File: src/rtl/apuf_pkg.sv
// Shared definitions for the arbiter-PUF evaluation controller:
// FSM state encoding, default parameter values and the vote threshold helper.
package apuf_pkg;

  localparam int N_STAGE_DEF     = 64;
  localparam int N_EVAL_DEF      = 15;
  localparam int SETTLE_CYC_DEF  = 8;
  localparam int TIMEOUT_CYC_DEF = 255;

  typedef enum logic [2:0] {
    IDLE   = 3'd0,
    SETTLE = 3'd1,
    FIRE   = 3'd2,
    RELAX  = 3'd3,
    DONE   = 3'd4
  } state_t;

  // Majority threshold: the voted bit is 1 when ones_cnt exceeds this value.
  function automatic logic [7:0] vote_thresh(input int n_eval);
    return 8'(n_eval / 2);
  endfunction

endpackage

File: src/rtl/apuf_eval_ctrl_if.sv
// Host-side challenge/response channels of the PUF evaluation controller.
// Handshake: a transfer happens on a rising clk edge where valid and ready are
// both 1. The source holds valid and its payload steady until that edge; the
// sink may raise or drop ready freely. chal_ready is 1 only while the
// controller is idle; resp_valid stays 1 with a stable payload until accepted.
interface apuf_eval_ctrl_if #(
  parameter int N_STAGE = 64
);
  logic               chal_valid;
  logic               chal_ready;
  logic [N_STAGE-1:0] chal;
  logic               resp_valid;
  logic               resp_ready;
  logic               resp_bit;
  logic [7:0]         ones_cnt;
  logic               err_timeout;

  modport master (
    output chal_valid, chal, resp_ready,
    input  chal_ready, resp_valid, resp_bit, ones_cnt, err_timeout
  );

  modport slave (
    input  chal_valid, chal, resp_ready,
    output chal_ready, resp_valid, resp_bit, ones_cnt, err_timeout
  );
endinterface

File: src/rtl/apuf_vote_acc.sv
// Accumulates arbiter response bits over the evaluations of one challenge and
// forms the majority decision. Both counters saturate at N_EVAL.
module apuf_vote_acc
  import apuf_pkg::*;
#(
  parameter int N_EVAL = N_EVAL_DEF
) (
  input  logic       clk,
  input  logic       rst_n,
  input  logic       clr,
  input  logic       add_en,
  input  logic       bit_in,
  output logic [7:0] ones_cnt,
  output logic [7:0] eval_cnt,
  output logic       majority
);

  logic [7:0] ones_q, ones_d;
  logic [7:0] eval_q, eval_d;

  // Next-count logic: clear on a new challenge, add one evaluation otherwise.
  always_comb begin
    ones_d = ones_q;
    eval_d = eval_q;
    if (clr) begin
      ones_d = 8'd0;
      eval_d = 8'd0;
    end else if (add_en && (eval_q < 8'(N_EVAL))) begin
      eval_d = eval_q + 8'd1;
      if (bit_in) ones_d = ones_q + 8'd1;
    end
  end

  // Counter registers.
  always_ff @(posedge clk or negedge rst_n) begin
    if (!rst_n) begin
      ones_q <= 8'd0;
      eval_q <= 8'd0;
    end else begin
      ones_q <= ones_d;
      eval_q <= eval_d;
    end
  end

  assign ones_cnt = ones_q;
  assign eval_cnt = eval_q;
  assign majority = (ones_q > vote_thresh(N_EVAL));

endmodule

File: src/rtl/apuf_eval_ctrl.sv
// Arbiter-PUF evaluation controller: latches a challenge, launches N_EVAL
// races with settle/relax gaps, majority-votes the arbiter outputs and
// returns the result over a valid/ready channel. Purely synchronous.
module apuf_eval_ctrl
  import apuf_pkg::*;
#(
  parameter int N_STAGE     = N_STAGE_DEF,
  parameter int N_EVAL      = N_EVAL_DEF,
  parameter int SETTLE_CYC  = SETTLE_CYC_DEF,
  parameter int TIMEOUT_CYC = TIMEOUT_CYC_DEF
) (
  input  logic               clk,
  input  logic               rst_n,
  apuf_eval_ctrl_if.slave    host,
  output logic [N_STAGE-1:0] cT,
  output logic [N_STAGE-1:0] cB,
  output logic               tigSignal,
  input  logic               respReady,
  input  logic               respBit,
  output state_t             state_dbg
);

  localparam logic [15:0] SETTLE_LAST  = 16'(SETTLE_CYC - 1);
  localparam logic [15:0] TIMEOUT_LAST = 16'(TIMEOUT_CYC - 1);

  state_t             state_q, state_d;
  logic [15:0]        settle_cnt_q, settle_cnt_d;
  logic [15:0]        fire_cnt_q, fire_cnt_d;
  logic [N_STAGE-1:0] chal_q, chal_d;
  logic               err_q, err_d;
  logic               tig_q, tig_d;
  logic               acc_clr, acc_add;
  logic [7:0]         ones_cnt, eval_cnt;
  logic               majority;

  apuf_vote_acc #(.N_EVAL(N_EVAL)) u_vote (
    .clk      (clk),
    .rst_n    (rst_n),
    .clr      (acc_clr),
    .add_en   (acc_add),
    .bit_in   (respBit),
    .ones_cnt (ones_cnt),
    .eval_cnt (eval_cnt),
    .majority (majority)
  );

  // Next-state, counters and capture control.
  always_comb begin
    state_d      = state_q;
    settle_cnt_d = settle_cnt_q;
    fire_cnt_d   = fire_cnt_q;
    chal_d       = chal_q;
    err_d        = err_q;
    acc_clr      = 1'b0;
    acc_add      = 1'b0;
    unique case (state_q)
      IDLE: begin
        if (host.chal_valid) begin
          chal_d       = host.chal;
          err_d        = 1'b0;
          acc_clr      = 1'b1;
          settle_cnt_d = 16'd0;
          state_d      = SETTLE;
        end
      end
      SETTLE: begin
        if (settle_cnt_q == SETTLE_LAST) begin
          settle_cnt_d = 16'd0;
          fire_cnt_d   = 16'd0;
          state_d      = FIRE;
        end else begin
          settle_cnt_d = settle_cnt_q + 16'd1;
        end
      end
      FIRE: begin
        // A response arriving in the last allowed cycle still counts.
        if (respReady) begin
          acc_add      = 1'b1;
          settle_cnt_d = 16'd0;
          state_d      = RELAX;
        end else if (fire_cnt_q == TIMEOUT_LAST) begin
          err_d   = 1'b1;
          state_d = DONE;
        end else begin
          fire_cnt_d = fire_cnt_q + 16'd1;
        end
      end
      RELAX: begin
        if (settle_cnt_q == SETTLE_LAST) begin
          settle_cnt_d = 16'd0;
          if (eval_cnt < 8'(N_EVAL)) begin
            fire_cnt_d = 16'd0;
            state_d    = FIRE;
          end else begin
            state_d = DONE;
          end
        end else begin
          settle_cnt_d = settle_cnt_q + 16'd1;
        end
      end
      DONE: begin
        if (host.resp_ready) state_d = IDLE;
      end
      default: state_d = IDLE;
    endcase
    // Launch line is a flop that is high exactly while the FSM sits in FIRE.
    tig_d = (state_d == FIRE);
  end

  // State and datapath registers.
  always_ff @(posedge clk or negedge rst_n) begin
    if (!rst_n) begin
      state_q      <= IDLE;
      settle_cnt_q <= 16'd0;
      fire_cnt_q   <= 16'd0;
      chal_q       <= '0;
      err_q        <= 1'b0;
      tig_q        <= 1'b0;
    end else begin
      state_q      <= state_d;
      settle_cnt_q <= settle_cnt_d;
      fire_cnt_q   <= fire_cnt_d;
      chal_q       <= chal_d;
      err_q        <= err_d;
      tig_q        <= tig_d;
    end
  end

  assign cT               = chal_q;
  assign cB               = chal_q;
  assign tigSignal        = tig_q;
  assign state_dbg        = state_q;
  assign host.chal_ready  = (state_q == IDLE);
  assign host.resp_valid  = (state_q == DONE);
  assign host.resp_bit    = (state_q == DONE) && !err_q && majority;
  assign host.ones_cnt    = ones_cnt;
  assign host.err_timeout = err_q;

endmodule

File: src/flat_wrapper.sv
// flat-port wrapper written by rule: the top's interface ports become plain ports
module apuf_eval_ctrl_flat import apuf_pkg::*;
#(
  parameter int N_STAGE     = N_STAGE_DEF,
  parameter int N_EVAL      = N_EVAL_DEF,
  parameter int SETTLE_CYC  = SETTLE_CYC_DEF,
  parameter int TIMEOUT_CYC = TIMEOUT_CYC_DEF
)
  (clk, rst_n, cT, cB, tigSignal, respReady, respBit, state_dbg, host_chal_valid, host_chal, host_resp_ready, host_chal_ready, host_resp_valid, host_resp_bit, host_ones_cnt, host_err_timeout);
  apuf_eval_ctrl_if #(.N_STAGE(N_STAGE)) host_i ();
  input  logic clk;
  input  logic rst_n;
  output logic [N_STAGE-1:0] cT;
  output logic [N_STAGE-1:0] cB;
  output logic tigSignal;
  input  logic respReady;
  input  logic respBit;
  output state_t state_dbg;
  input wire logic [$bits(host_i.chal_valid)-1:0] host_chal_valid;
  input wire logic [$bits(host_i.chal)-1:0] host_chal;
  input wire logic [$bits(host_i.resp_ready)-1:0] host_resp_ready;
  output wire logic [$bits(host_i.chal_ready)-1:0] host_chal_ready;
  output wire logic [$bits(host_i.resp_valid)-1:0] host_resp_valid;
  output wire logic [$bits(host_i.resp_bit)-1:0] host_resp_bit;
  output wire logic [$bits(host_i.ones_cnt)-1:0] host_ones_cnt;
  output wire logic [$bits(host_i.err_timeout)-1:0] host_err_timeout;
  assign host_i.chal_valid = host_chal_valid;
  assign host_i.chal = host_chal;
  assign host_i.resp_ready = host_resp_ready;
  assign host_chal_ready = host_i.chal_ready;
  assign host_resp_valid = host_i.resp_valid;
  assign host_resp_bit = host_i.resp_bit;
  assign host_ones_cnt = host_i.ones_cnt;
  assign host_err_timeout = host_i.err_timeout;
  apuf_eval_ctrl #(.N_STAGE(N_STAGE), .N_EVAL(N_EVAL), .SETTLE_CYC(SETTLE_CYC), .TIMEOUT_CYC(TIMEOUT_CYC)) u_core (.clk(clk), .rst_n(rst_n), .host(host_i), .cT(cT), .cB(cB), .tigSignal(tigSignal), .respReady(respReady), .respBit(respBit), .state_dbg(state_dbg));
endmodule
File: config.mk
export PLATFORM = asap7
export DESIGN_NAME = apuf_eval_ctrl_flat
export DESIGN_NICKNAME = d
export VERILOG_FILES = /design/src/rtl/apuf_pkg.sv /design/src/rtl/apuf_eval_ctrl_if.sv /design/src/rtl/apuf_vote_acc.sv /design/src/rtl/apuf_eval_ctrl.sv /design/src/flat_wrapper.sv
export SDC_FILE = /design/constraint.sdc
export NUM_CORES = 1
export LEC_CHECK = 0
export ABC_AREA = 1
export BUFFER_PORTS_ARGS = -buffer_cell BUFx2_ASAP7_75t_R
export CELL_PAD_IN_SITES_DETAIL_PLACEMENT = 0
export CELL_PAD_IN_SITES_GLOBAL_PLACEMENT = 1
export CORE_MARGIN = 2
export CORE_UTILIZATION = 42
export CORNER = BC
export DETAILED_ROUTE_END_ITERATION = 8
export GPL_TIMING_DRIVEN = 0
export PLACE_DENSITY_LB_ADDON = 0.1
export SLEW_MARGIN = 20
export SYNTH_ARGS = -nofsm -noshare
export SYNTH_HDL_FRONTEND = slang
export SYNTH_SLANG_ARGS = --single-unit
File: constraint.sdc
# times in ps, capacitances in fF
create_clock -name clk -period 305 [get_ports clk]
set_clock_uncertainty 10 [all_clocks]
set_input_delay 15.25 -clock clk [delete_from_list [all_inputs] [get_ports clk]]
set_output_delay 15.25 -clock clk [all_outputs]
set_load 2 [all_outputs]
==> metrics.md, run 1 <==
| Metric | Value |
|---|---|
| Final Worst Setup Slack | `44.7 ps` |
| Pre-CTS setup slack | `58.0 ps` |
| Final ANT Viol Nets | `0` |
| Crit path required time | `280 ps` |
| Layout Nets | `1405` |
| Final setup viols | `0` |
| Post-synth ARST share | `100%` |
| Layout cell share with drive strength beyond 1 | `46.1%` |
| # port buffers | `213` |
| Power per cell area | `23300 mW/mm²` |
| Crit path DAT | `235 ps` |
| GR Util All Layers | `8.43%` |
| Post-route cell area | `145 µm²` |
| Number of synthesized register bits | `117` |
| Crit Path Max Fanout | `10` |
| Synth top cells by count | `INVx1 (123), DFFASRHQNx1 (117), AND3x1 (86), BUFx2 (86), AO21x1 (77)` |
| Root buf cell | `BUFx4` |
| Post CTS Setup Buffer Count | `0` |
| DR vias/cell | `5.95` |
| Chip Width | `19.3 µm` |
| Post-DP HPWL | `1920 µm` |
| Sum Neg Setup Slack | `0 ps` |
| Seq/Total Area, Yosys | `45.2%` |
| Leakage power | `74.1 nW` |
| Total Power Consumption | `3.38 mW` |
| Core area | `225 µm²` |
| Synth Cell Area | `98.1 µm²` |
| Grt ovf | `0` |
| CTS tree | `built` |
| DR vias | `8671` |
| Placed cell area | `123 µm²` |
| Most used DFF post-synth | `DFFASRHQNx1` |
| Measured slew at the worst slew-check pin | `114 ps` |
| I/O Pins | `214` |
| First-pass GRT wire length | `4090 µm` |
| Starting Density | `43.5%` |
| Final core occ | `64.5%` |
| Hold Slack | `2.04 ps` |
| Chip Height | `19.3 µm` |
| Drt first pass iters | `3` |
| Fmax | `3840 MHz` |
| Placed cell count | `1188` |
| Largest cells by area after synthesis | `DFFASRHQNx1 (45%), AND3x1 (7.7%), AO21x1 (6.9%)` |
| Die Area | `372 µm²` |
| # rows | `55` |
| Largest net degree at the start of global routing | `43` |
| Crit path capture type | `output pin` |
| WL/cell | `1.78 µm` |
| DRC viols | `0` |
| Clock Tree Buf Depth | `2` |
| Vias in the first global route | `7863` |
| CP Class | `flop to output pin` |
| Worst-Skew Late Latency | `63 ps` |
| Outcome | `completed` |
| Final hold viol count | `0` |
| Antenna diodes | `0` |
| Final wirelength | `2600 µm` |
| Hold Crit Class | `input pin to flop` |
| Post-Layout Cell Count | `1458` |
| R2r setup slk | `49 ps` |
| CTS sink cnt | `117` |
| Yosys cell types | `31` |
| Final GP Congestion | `0.518` |
| RSZ-0062 raised after global routing | `no` |
| Post-cts resize count | `0` |
| Slew HR | `64.4%` |
| Max Slew Vio Count | `0` |
| Synth area leader | `DFFASRHQNx1` |
| CTS H-tree depth | `4` |
| Syn. warnings | `1` |
| Mapped Avg Cell Area | `0.131 µm²` |
| CTS Buf Count | `17` |
| Final Critical Period | `260 ps` |
| Iter 0 DRT Violations | `141` |
| Layout area overhead | `48.1%` |
| Top cell type's share of synthesized area | `45.2%` |
| VDD IR max | `0.00808 V` |
| Worst Setup Start Kind | `flop` |
| Clk slew on worst S/H paths | `11 ps` |
| Count leader, synth | `INVx1` |
| Period utilization | `85.4%` |
| Cells after synthesis | `747` |
| Max cap viols | `0` |
==> layout make-up <==
class / instances / area, µm²
tie cells: 117 / 5.12
repair buffers: 453 / 33.5
fillers: 1273 / 80.1
plain buffers: 93 / 7.23
well taps: 110 / 3.21
inverters: 130 / 5.90
flip-flops and latches: 117 / 44.4
multi-input cells: 406 / 40.5
clock buffers: 20 / 4.07
clock inverters: 12 / 1.31
==> layer usage <==
metal  up-vias  global-route usage, %  wire length, µm
M4         126                   2.50              251
M5           0                   2.61              119
M3         530                   16.7             1220
M2        4630                   19.4             1010
M6           0                      0                0
M1        3385                      -                -
M7           -                      0                0
==> worst paths after layout <==
| check | from | end | cells after the start |
|---|---|---|---|
| setup / recovery | u_core.state_dbg[1]$_DFF_PN0_ | host_chal_ready | 4 |
| hold / removal | host_chal[4] | u_core.cB[4]$_DFFE_PN0P_ | 6 |
| setup reg to reg | u_core.state_dbg[1]$_DFF_PN0_ | u_core.u_vote.ones_cnt[1]$_DFFE_PN0P_ | 10 |
| hold reg to reg | u_core.u_vote.ones_cnt[5]$_DFFE_PN0P_ | u_core.u_vote.ones_cnt[5]$_DFFE_PN0P_ | 1 |
| max in group asynchronous | rst_n | u_core.cB[24]$_DFFE_PN0P_ | 6 |
| min in group asynchronous | rst_n | u_core.fire_cnt_q[3]$_DFFE_PN0P_ | 6 |
==> power breakdown <==
| group | internal, mW | switching (mW) |
|---|---|---|
| clock network | 0.401 | 0.278 |
| logic | 0.866 | 0.928 |
| registers | 0.797 | 0.111 |
| total | 2.06 | 1.32 |
==> sequential cells by signal, summed over array words and instances, names as in the netlist <==
register	cells
u_core.state_dbg	3
u_core.u_vote.eval_cnt	8
u_core.fire_cnt_q	16
u_core.host.err_timeout	1
u_core.settle_cnt_q	16
u_core.cB	64
u_core.tigSignal	1
u_core.u_vote.ones_cnt	8
==> cells in the final DEF (no fill, tap or decap), types with 4 or more instances in the layout <==
| cell | n |
|---|---|
| DFFASRHQNx1 | 117 |
| XOR2x2 | 7 |
| AOI21x1 | 17 |
| NOR2x1 | 51 |
| TIEHIx1 | 117 |
| OAI21x1 | 43 |
| AO21x1 | 77 |
| NOR3x1 | 8 |
| NAND3x1 | 9 |
| INVx4 | 6 |
| NAND2x2 | 8 |
| AND2x2 | 9 |
| OR4x1 | 5 |
| BUFx10 | 16 |
| NAND2x1 | 53 |
| INVx5 | 5 |
| INVx1 | 123 |
| AOI211x1 | 4 |
| AND3x1 | 86 |
| AND4x1 | 11 |
| BUFx2 | 536 |
| OA21x2 | 9 |
| INVx3 | 5 |
==> critical path, cell delays in order (launching register included) <==
cell and delay, ps:
DFFASRHQNx1 62, AND3x1 32, BUFx2 28, BUFx2 28, BUFx2 20
==> timing repair <==
item / 4_1_cts / 5_1_grt
endpoints found under the setup margin: 0 / 0
hold buffers: 235 / 3
hold endpoints to repair: 152 / 3
==> logic make-up after synthesis <==
logic type      count (synthesis)  share of synthesized area, %
simple gates                  247                          24.2
flops                         117                          45.2
compound gates                152                          16.0
buf+inv                       223                          13.4
xor+xnor                        7                          1.14
other cells                     1                        0.0446
No activity file was read; power rests on OpenSTA's default activity.
==> inputs of run 2 (changes only) <==
==> constraint.sdc (replaced) <==
# times in ps, capacitances in fF
create_clock -name clk -period 305 [get_ports clk]
set_clock_uncertainty 10 [all_clocks]
set_input_delay 45.75 -clock clk [delete_from_list [all_inputs] [get_ports clk]]
set_output_delay 45.75 -clock clk [all_outputs]
set_load 2 [all_outputs]
==> run 2 against run 1 <==
Final cell count down 12%; wire length down 5.8%; sequential share of layout area up 2.8 points; first-iteration DRC count down 9.2%; core utilization down 5.5 points; clock-buffer cell count unchanged; clock power about the same; hold slack better by 2.1 ps; cell area down 8.5%; register-to-register slack better by 4 ps; die area unchanged.
==> metrics.md, run 2 (same netlist as run 1, synthesis figures left out) <==
| Metric | Value |
|---|---|
| Worst r2r dst | `u_core.fire_cnt_q[5]$_DFFE_PN0P_` |
| Hold Crit Class | `input pin to flop` |
| Crit path required time | `249 ps (-30 ps)` |
| Most common cell after layout, fill and taps aside | `BUFx2` |
| Power per cell area | `24400 mW/mm² (+4.6%)` |
| RSZ-0062 raised after global routing | `no` |
| VDD IR max | `0.00712 V (-12%)` |
| Post-Layout Cell Count | `1288 (-12%)` |
| Core area | `225 µm² (unchanged)` |
| Die Area | `372 µm² (unchanged)` |
| Final hold viol count | `0 (unchanged)` |
| # port buffers | `213 (unchanged)` |
| Slew HR | `76.9% (+13 points)` |
| Post-route cell area | `133 µm² (-8.5%)` |
| Root buf cell | `BUFx4` |
| Layout area overhead | `35.5%` |
| CTS tree | `built` |
| Iter 0 DRT Violations | `128 (-9.2%)` |
| Starting Density | `43.5% (unchanged)` |
| Clk slew on worst S/H paths | `11 ps (about the same)` |
| Largest net degree at the start of global routing | `43 (unchanged)` |
| Clock Tree Buf Depth | `2 (unchanged)` |
| Chip Height | `19.3 µm (unchanged)` |
| Total Power Consumption | `3.24 mW (-4.3%)` |
| Crit Path Max Fanout | `10 (unchanged)` |
| Fmax | `3450 MHz (-10%)` |
| R2R cell count | `10 (unchanged)` |
| Final wirelength | `2450 µm (-5.8%)` |
| Drt first pass iters | `3 (unchanged)` |
| Leakage power | `65.3 nW (-12%)` |
| DR vias | `7789 (-10%)` |
| Fillers | `1313 (+3.1%)` |
| Worst-Skew Late Latency | `62 ps (about the same)` |
| Sum Neg Setup Slack | `0 ps (unchanged)` |
| Commonest non-fill, non-tap cells in the layout | `BUFx2 (366), INVx1 (123), DFFASRHQNx1 (117), TIEHIx1 (117), AND3x1 (86)` |
| GR Util All Layers | `7.91% (-0.52 points)` |
| Measured slew at the worst slew-check pin | `73.9 ps (-40.0 ps)` |
| Post-cts resize count | `0 (unchanged)` |
| Max Slew Vio Count | `0 (unchanged)` |
| Layout Nets | `1235 (-12%)` |
| Placed cell count | `1188 (unchanged)` |
| Worst Setup Start Kind | `flop` |
| Grt ovf | `0 (unchanged)` |
| I/O Pins | `214 (unchanged)` |
| Chip Width | `19.3 µm (unchanged)` |
| Post-DP HPWL | `1920 µm (unchanged)` |
| Placed cell area | `123 µm² (unchanged)` |
| Outcome | `completed` |
| # rows | `55 (unchanged)` |
| First-pass GRT wire length | `3810 µm (-7.0%)` |
| Final setup viols | `0 (unchanged)` |
| Final core occ | `59.0% (-5.5 points)` |
| Number of flip-flops in the largest register | `64 (unchanged)` |
| Antenna diodes | `0 (unchanged)` |
| DRC viols | `0 (unchanged)` |
| Worst r2r src | `u_core.state_dbg[1]$_DFF_PN0_` |
| End of the critical path | `host_chal_ready` |
| Crit path capture type | `output pin` |
| Final Critical Period | `289 ps (+29.2 ps)` |
| DR vias/cell | `6.05 (+1.7%)` |
| Layout cell share with drive strength beyond 1 | `38.4% (-7.8 points)` |
| CTS Buf Count | `17 (unchanged)` |
| Final GP Congestion | `0.518 (unchanged)` |
| CTS sink cnt | `117 (unchanged)` |
| Max cap viols | `0 (unchanged)` |
| Crit path DAT | `234 ps (about the same)` |
| WL/cell | `1.90 µm (+6.6%)` |
| Worst setup path start | `u_core.state_dbg[1]$_DFF_PN0_` |
| Vias in the first global route | `7046 (-10%)` |
| Final ANT Viol Nets | `0 (unchanged)` |
| Period utilization | `94.9% (+9.6 points)` |
| CP Class | `flop to output pin` |
| CTS H-tree depth | `4 (unchanged)` |
| R2r setup slk | `53 ps (+4 ps)` |
-- run 2: changes by cell type in the layout (fill, tap and decap cells not counted), sizes merged --
cell,before,now
BUF,566,396
-- run 2: worst min path at each step --
stage / startpoint / to / depth (start not counted)
floorplan: rst_n / u_core.cB[0]$_DFFE_PN0P_ / 0
global placement: u_core.u_vote.ones_cnt[5]$_DFFE_PN0P_ / u_core.u_vote.ones_cnt[5]$_DFFE_PN0P_ / 1
detailed placement: u_core.u_vote.ones_cnt[5]$_DFFE_PN0P_ / u_core.u_vote.ones_cnt[5]$_DFFE_PN0P_ / 1
CTS: host_resp_ready / u_core.state_dbg[2]$_DFF_PN0_ / 4
global route: host_resp_ready / u_core.state_dbg[2]$_DFF_PN0_ / 4
finish: host_resp_ready / u_core.state_dbg[2]$_DFF_PN0_ / 4
-- run 2: per-stage QoR --
step	setup slack [ps]	hold slack [ps]
after global routing	3.60	1.52
after floorplan	76.6	18.8
after global placement	58.4	28.1
final	15.5	4.18
after detailed placement	58.0	28.4
after CTS	10.5	2.55
-- run 2: layer usage --
metal / track usage [%] / wire length, µm / vias to the layer above
M7: 0 / 0 / -
M6: 0 / 0 / 0
M5: 2.77 / 129 / 0
M4: 2.45 / 219 / 126
M3: 14.8 / 1100 / 428
M2: 18.8 / 1000 / 4190
M1: - / - / 3045
-- run 2: worst max-delay path, cell delays in order, from the launching register on --
cell and delay (ps):
DFFASRHQNx1 62, AND3x1 32, BUFx2 27, BUFx2 28
BUFx2 20
-- run 2: where the power goes --
| group | switching, mW | internal (mW) | total [mW] |
|---|---|---|---|
| clock network | 0.275 | 0.400 | 0.676 |
| logic | 0.890 | 0.763 | 1.65 |
| registers | 0.110 | 0.797 | 0.907 |
| total | 1.28 | 1.96 | 3.24 |
-- run 2: layout make-up --
class	count	area [µm²]	area share [%]
Clock inverter	12	1.31	0.988
Buffer	93	7.23	5.44
Multi-Input combinational cell	406	40.5	30.5
Clock buffer	20	4.07	3.06
Tap cell	110	3.21	2.41
Sequential cell	117	44.4	33.4
Inverter	130	5.90	4.44
Tie cell	117	5.12	3.85
Timing Repair Buffer	283	21.1	15.9
-- run 2: timing repair --
action	4_1_cts	5_1_grt
hold buffers	68	0
endpoints found under the hold margin	100	0
setup buffers	0	0
==> inputs of run 3 (changes only) <==
--- a/config.mk
+++ b/config.mk
@@ -6,13 +6,14 @@
 export NUM_CORES = 1
 export LEC_CHECK = 0
 export ABC_AREA = 1
-export BUFFER_PORTS_ARGS = -buffer_cell BUFx2_ASAP7_75t_R
 export CELL_PAD_IN_SITES_DETAIL_PLACEMENT = 0
 export CELL_PAD_IN_SITES_GLOBAL_PLACEMENT = 1
 export CORE_MARGIN = 2
-export CORE_UTILIZATION = 42
+export CORE_UTILIZATION = 49
 export CORNER = BC
+export CTS_BUF_LIST = BUFx16f_ASAP7_75t_R
 export DETAILED_ROUTE_END_ITERATION = 8
+export DONT_BUFFER_PORTS = 1
 export GPL_TIMING_DRIVEN = 0
 export PLACE_DENSITY_LB_ADDON = 0.1
 export SLEW_MARGIN = 20
==> run 3 against run 2 <==
Non-clock buffer count is 216 lower; first-iteration DRC count is 5.5% lower; sequential share of layout area is 4.3 points higher; sequential cell count stayed put; largest cell class unchanged; die area is 11% lower; largest power group unchanged; sequential power is 0.6% higher; clock power is 26% higher; final cell count is 17% lower.
==> metrics.md, run 3 (same netlist as run 1, synthesis figures left out) <==
| Metric | Value |
|---|---|
| Crit path DAT | `206 ps (-27 ps)` |
| Placed cell count | `965 (-19%)` |
| Vias in the first global route | `6692 (-5.0%)` |
| Post-Layout Cell Count | `1064 (-17%)` |
| Layout area overhead | `20.2%` |
| Area of the multi-input gates | `40.5 µm² (unchanged)` |
| Drt first pass iters | `4 (+1)` |
| Power per cell area | `26000 mW/mm² (+6.6%)` |
| Hold Crit Class | `input pin to flop` |
| Worst Setup Start Kind | `flop` |
| CTS Buf Count | `17 (unchanged)` |
| Leakage power | `57.1 nW (-13%)` |
| Final Critical Period | `262 ps (-27.4 ps)` |
| Fmax | `3820 MHz (+10%)` |
| Hold Crit Start | `respReady` |
| Chip Width | `18.1 µm (-5.9%)` |
| Worst setup path start | `u_core.state_dbg[1]$_DFF_PN0_` |
| Max cap viols | `0 (unchanged)` |
| Measured slew at the worst slew-check pin | `163 ps (+89.5 ps)` |
| Die Area | `329 µm² (-11%)` |
| Fillers | `1036 (-21%)` |
| CTS H-tree depth | `4 (unchanged)` |
| Iter 0 DRT Violations | `121 (-5.5%)` |
| CTS sink cnt | `117 (unchanged)` |
| Final Worst Setup Slack | `42.9 ps (+27.4 ps)` |
| Hold buffer count at cts | `64 (-5.9%)` |
| Worst r2r src | `u_core.state_dbg[1]$_DFF_PN0_` |
| Commonest non-fill, non-tap cells in the layout | `BUFx2 (152), INVx1 (123), DFFASRHQNx1 (117), TIEHIx1 (117), AND3x1 (86)` |
| Number of flip-flops in the largest register | `64 (unchanged)` |
| CP Class | `flop to output pin` |
| Final ANT Viol Nets | `0 (unchanged)` |
| Root buf cell | `BUFx16f` |
| Starting Density | `50.7% (+7.2 points)` |
| WL/cell | `2.18 µm (+14%)` |
| Register Area | `44.4 µm² (unchanged)` |
| Final setup viols | `0 (unchanged)` |
| DR vias/cell | `6.64 (+9.9%)` |
| Worst-Skew Late Latency | `49 ps (-14 ps)` |
| Chip Height | `18.1 µm (-5.9%)` |
| Final GP Congestion | `0.554 (+6.8%)` |
| Slew HR | `49.0% (-28 points)` |
| Grt ovf | `0 (unchanged)` |
| Outcome | `completed` |
| CTS tree | `built` |
| Crit path capture type | `output pin` |
| Clk slew on worst S/H paths | `10 ps (-2 ps)` |
| Core area | `193 µm² (-14%)` |
| Crit Path Max Fanout | `10 (unchanged)` |
| GR Util All Layers | `8.46% (+0.55 points)` |
| Largest net degree at the start of global routing | `118 (+170%)` |
| Layout cell share with drive strength beyond 1 | `24.5% (-14 points)` |
| RSZ-0062 raised after global routing | `no` |
| Pre-CTS setup slack | `55.1 ps (-2.92 ps)` |
| Final wirelength | `2320 µm (-5.4%)` |
| Period utilization | `85.9% (-9.0 points)` |
| Antenna diodes | `0 (unchanged)` |
| Total Power Consumption | `3.06 mW (-5.5%)` |
| Most common cell after layout, fill and taps aside | `BUFx2` |
| Crit path required time | `249 ps (about the same)` |
| DR vias | `7069 (-9.2%)` |
| DRC viols | `0 (unchanged)` |
| VDD IR max | `0.00653 V (-8.3%)` |
| Layout Nets | `1019 (-17%)` |
| Post-DP HPWL | `1770 µm (-8.2%)` |
| First-pass GRT wire length | `3590 µm (-5.7%)` |
| Clock Tree Buf Depth | `2 (unchanged)` |
| Post CTS Setup Buffer Count | `0 (unchanged)` |
| # rows | `51 (-7.3%)` |
| Sum Neg Setup Slack | `0 ps (unchanged)` |
| Max Slew Vio Count | `0 (unchanged)` |
| Final hold viol count | `0 (unchanged)` |
| # port buffers | `0 (-100%)` |
| I/O Pins | `214 (unchanged)` |
run 3: cell count changes in the layout (fill, tap and decap cells not counted), sizes merged:
cell,previous run,this run
BUF,396,177
CKINVDC,1,0
INV,141,145
run 3: per-stage QoR:
stage               hold slack [ps]  cell area [µm²]  util, %
finish                         4.63              118     60.9
CTS                           0.238              118     60.8
floorplan                      18.8              103        -
detailed placement             26.7              106     54.9
global placement               26.7              106     54.9
global route                   3.04              118     60.9
run 3: final timing paths:
path | endpoint | slack, ps | cells past startpoint
max | host_chal_ready | 43 | 3
min | u_core.host.err_timeout$_DFFE_PN0P_ | 5 | 3
max reg2reg | u_core.fire_cnt_q[5]$_DFFE_PN0P_ | 51 | 10
min reg2reg | u_core.u_vote.ones_cnt[5]$_DFFE_PN0P_ | 29 | 1
max in group asynchronous | u_core.state_dbg[1]$_DFF_PN0_ | 221 | 2
min in group asynchronous | u_core.cB[58]$_DFFE_PN0P_ | 9 | 2
run 3: worst max-delay path, cell delays in order, from the launching register on:
cell and delay [ps]:
DFFASRHQNx1 61, AND3x1 34, BUFx2 28, BUFx2 30
run 3: power breakdown:
part           internal [mW]  switching, mW
logic                  0.485          0.808
clock network          0.537          0.317
registers              0.799          0.112
run 3: final cells by class:
cell class | count | share of cell area [%]
flip-flops and latches | 117 | 37.6
repair buffers | 67 | 4.23
well taps | 102 | 2.52
plain buffers | 93 | 6.14
inverters | 130 | 5.01
clock inverters | 15 | 1.09
clock buffers | 17 | 4.63
multi-input cells | 406 | 34.4
tie cells | 117 | 4.34
run 3: per-layer routing:
layer  routed length [µm]  global-route usage (%)  vias to the layer above
M7                      0                       0                        -
M2                    849                    18.5                     3846
M3                   1050                    16.5                      473
M1                      -                       -                     2613
M5                    153                    3.19                        0
M4                    261                    3.37                      137
M6                      0                       0                        0
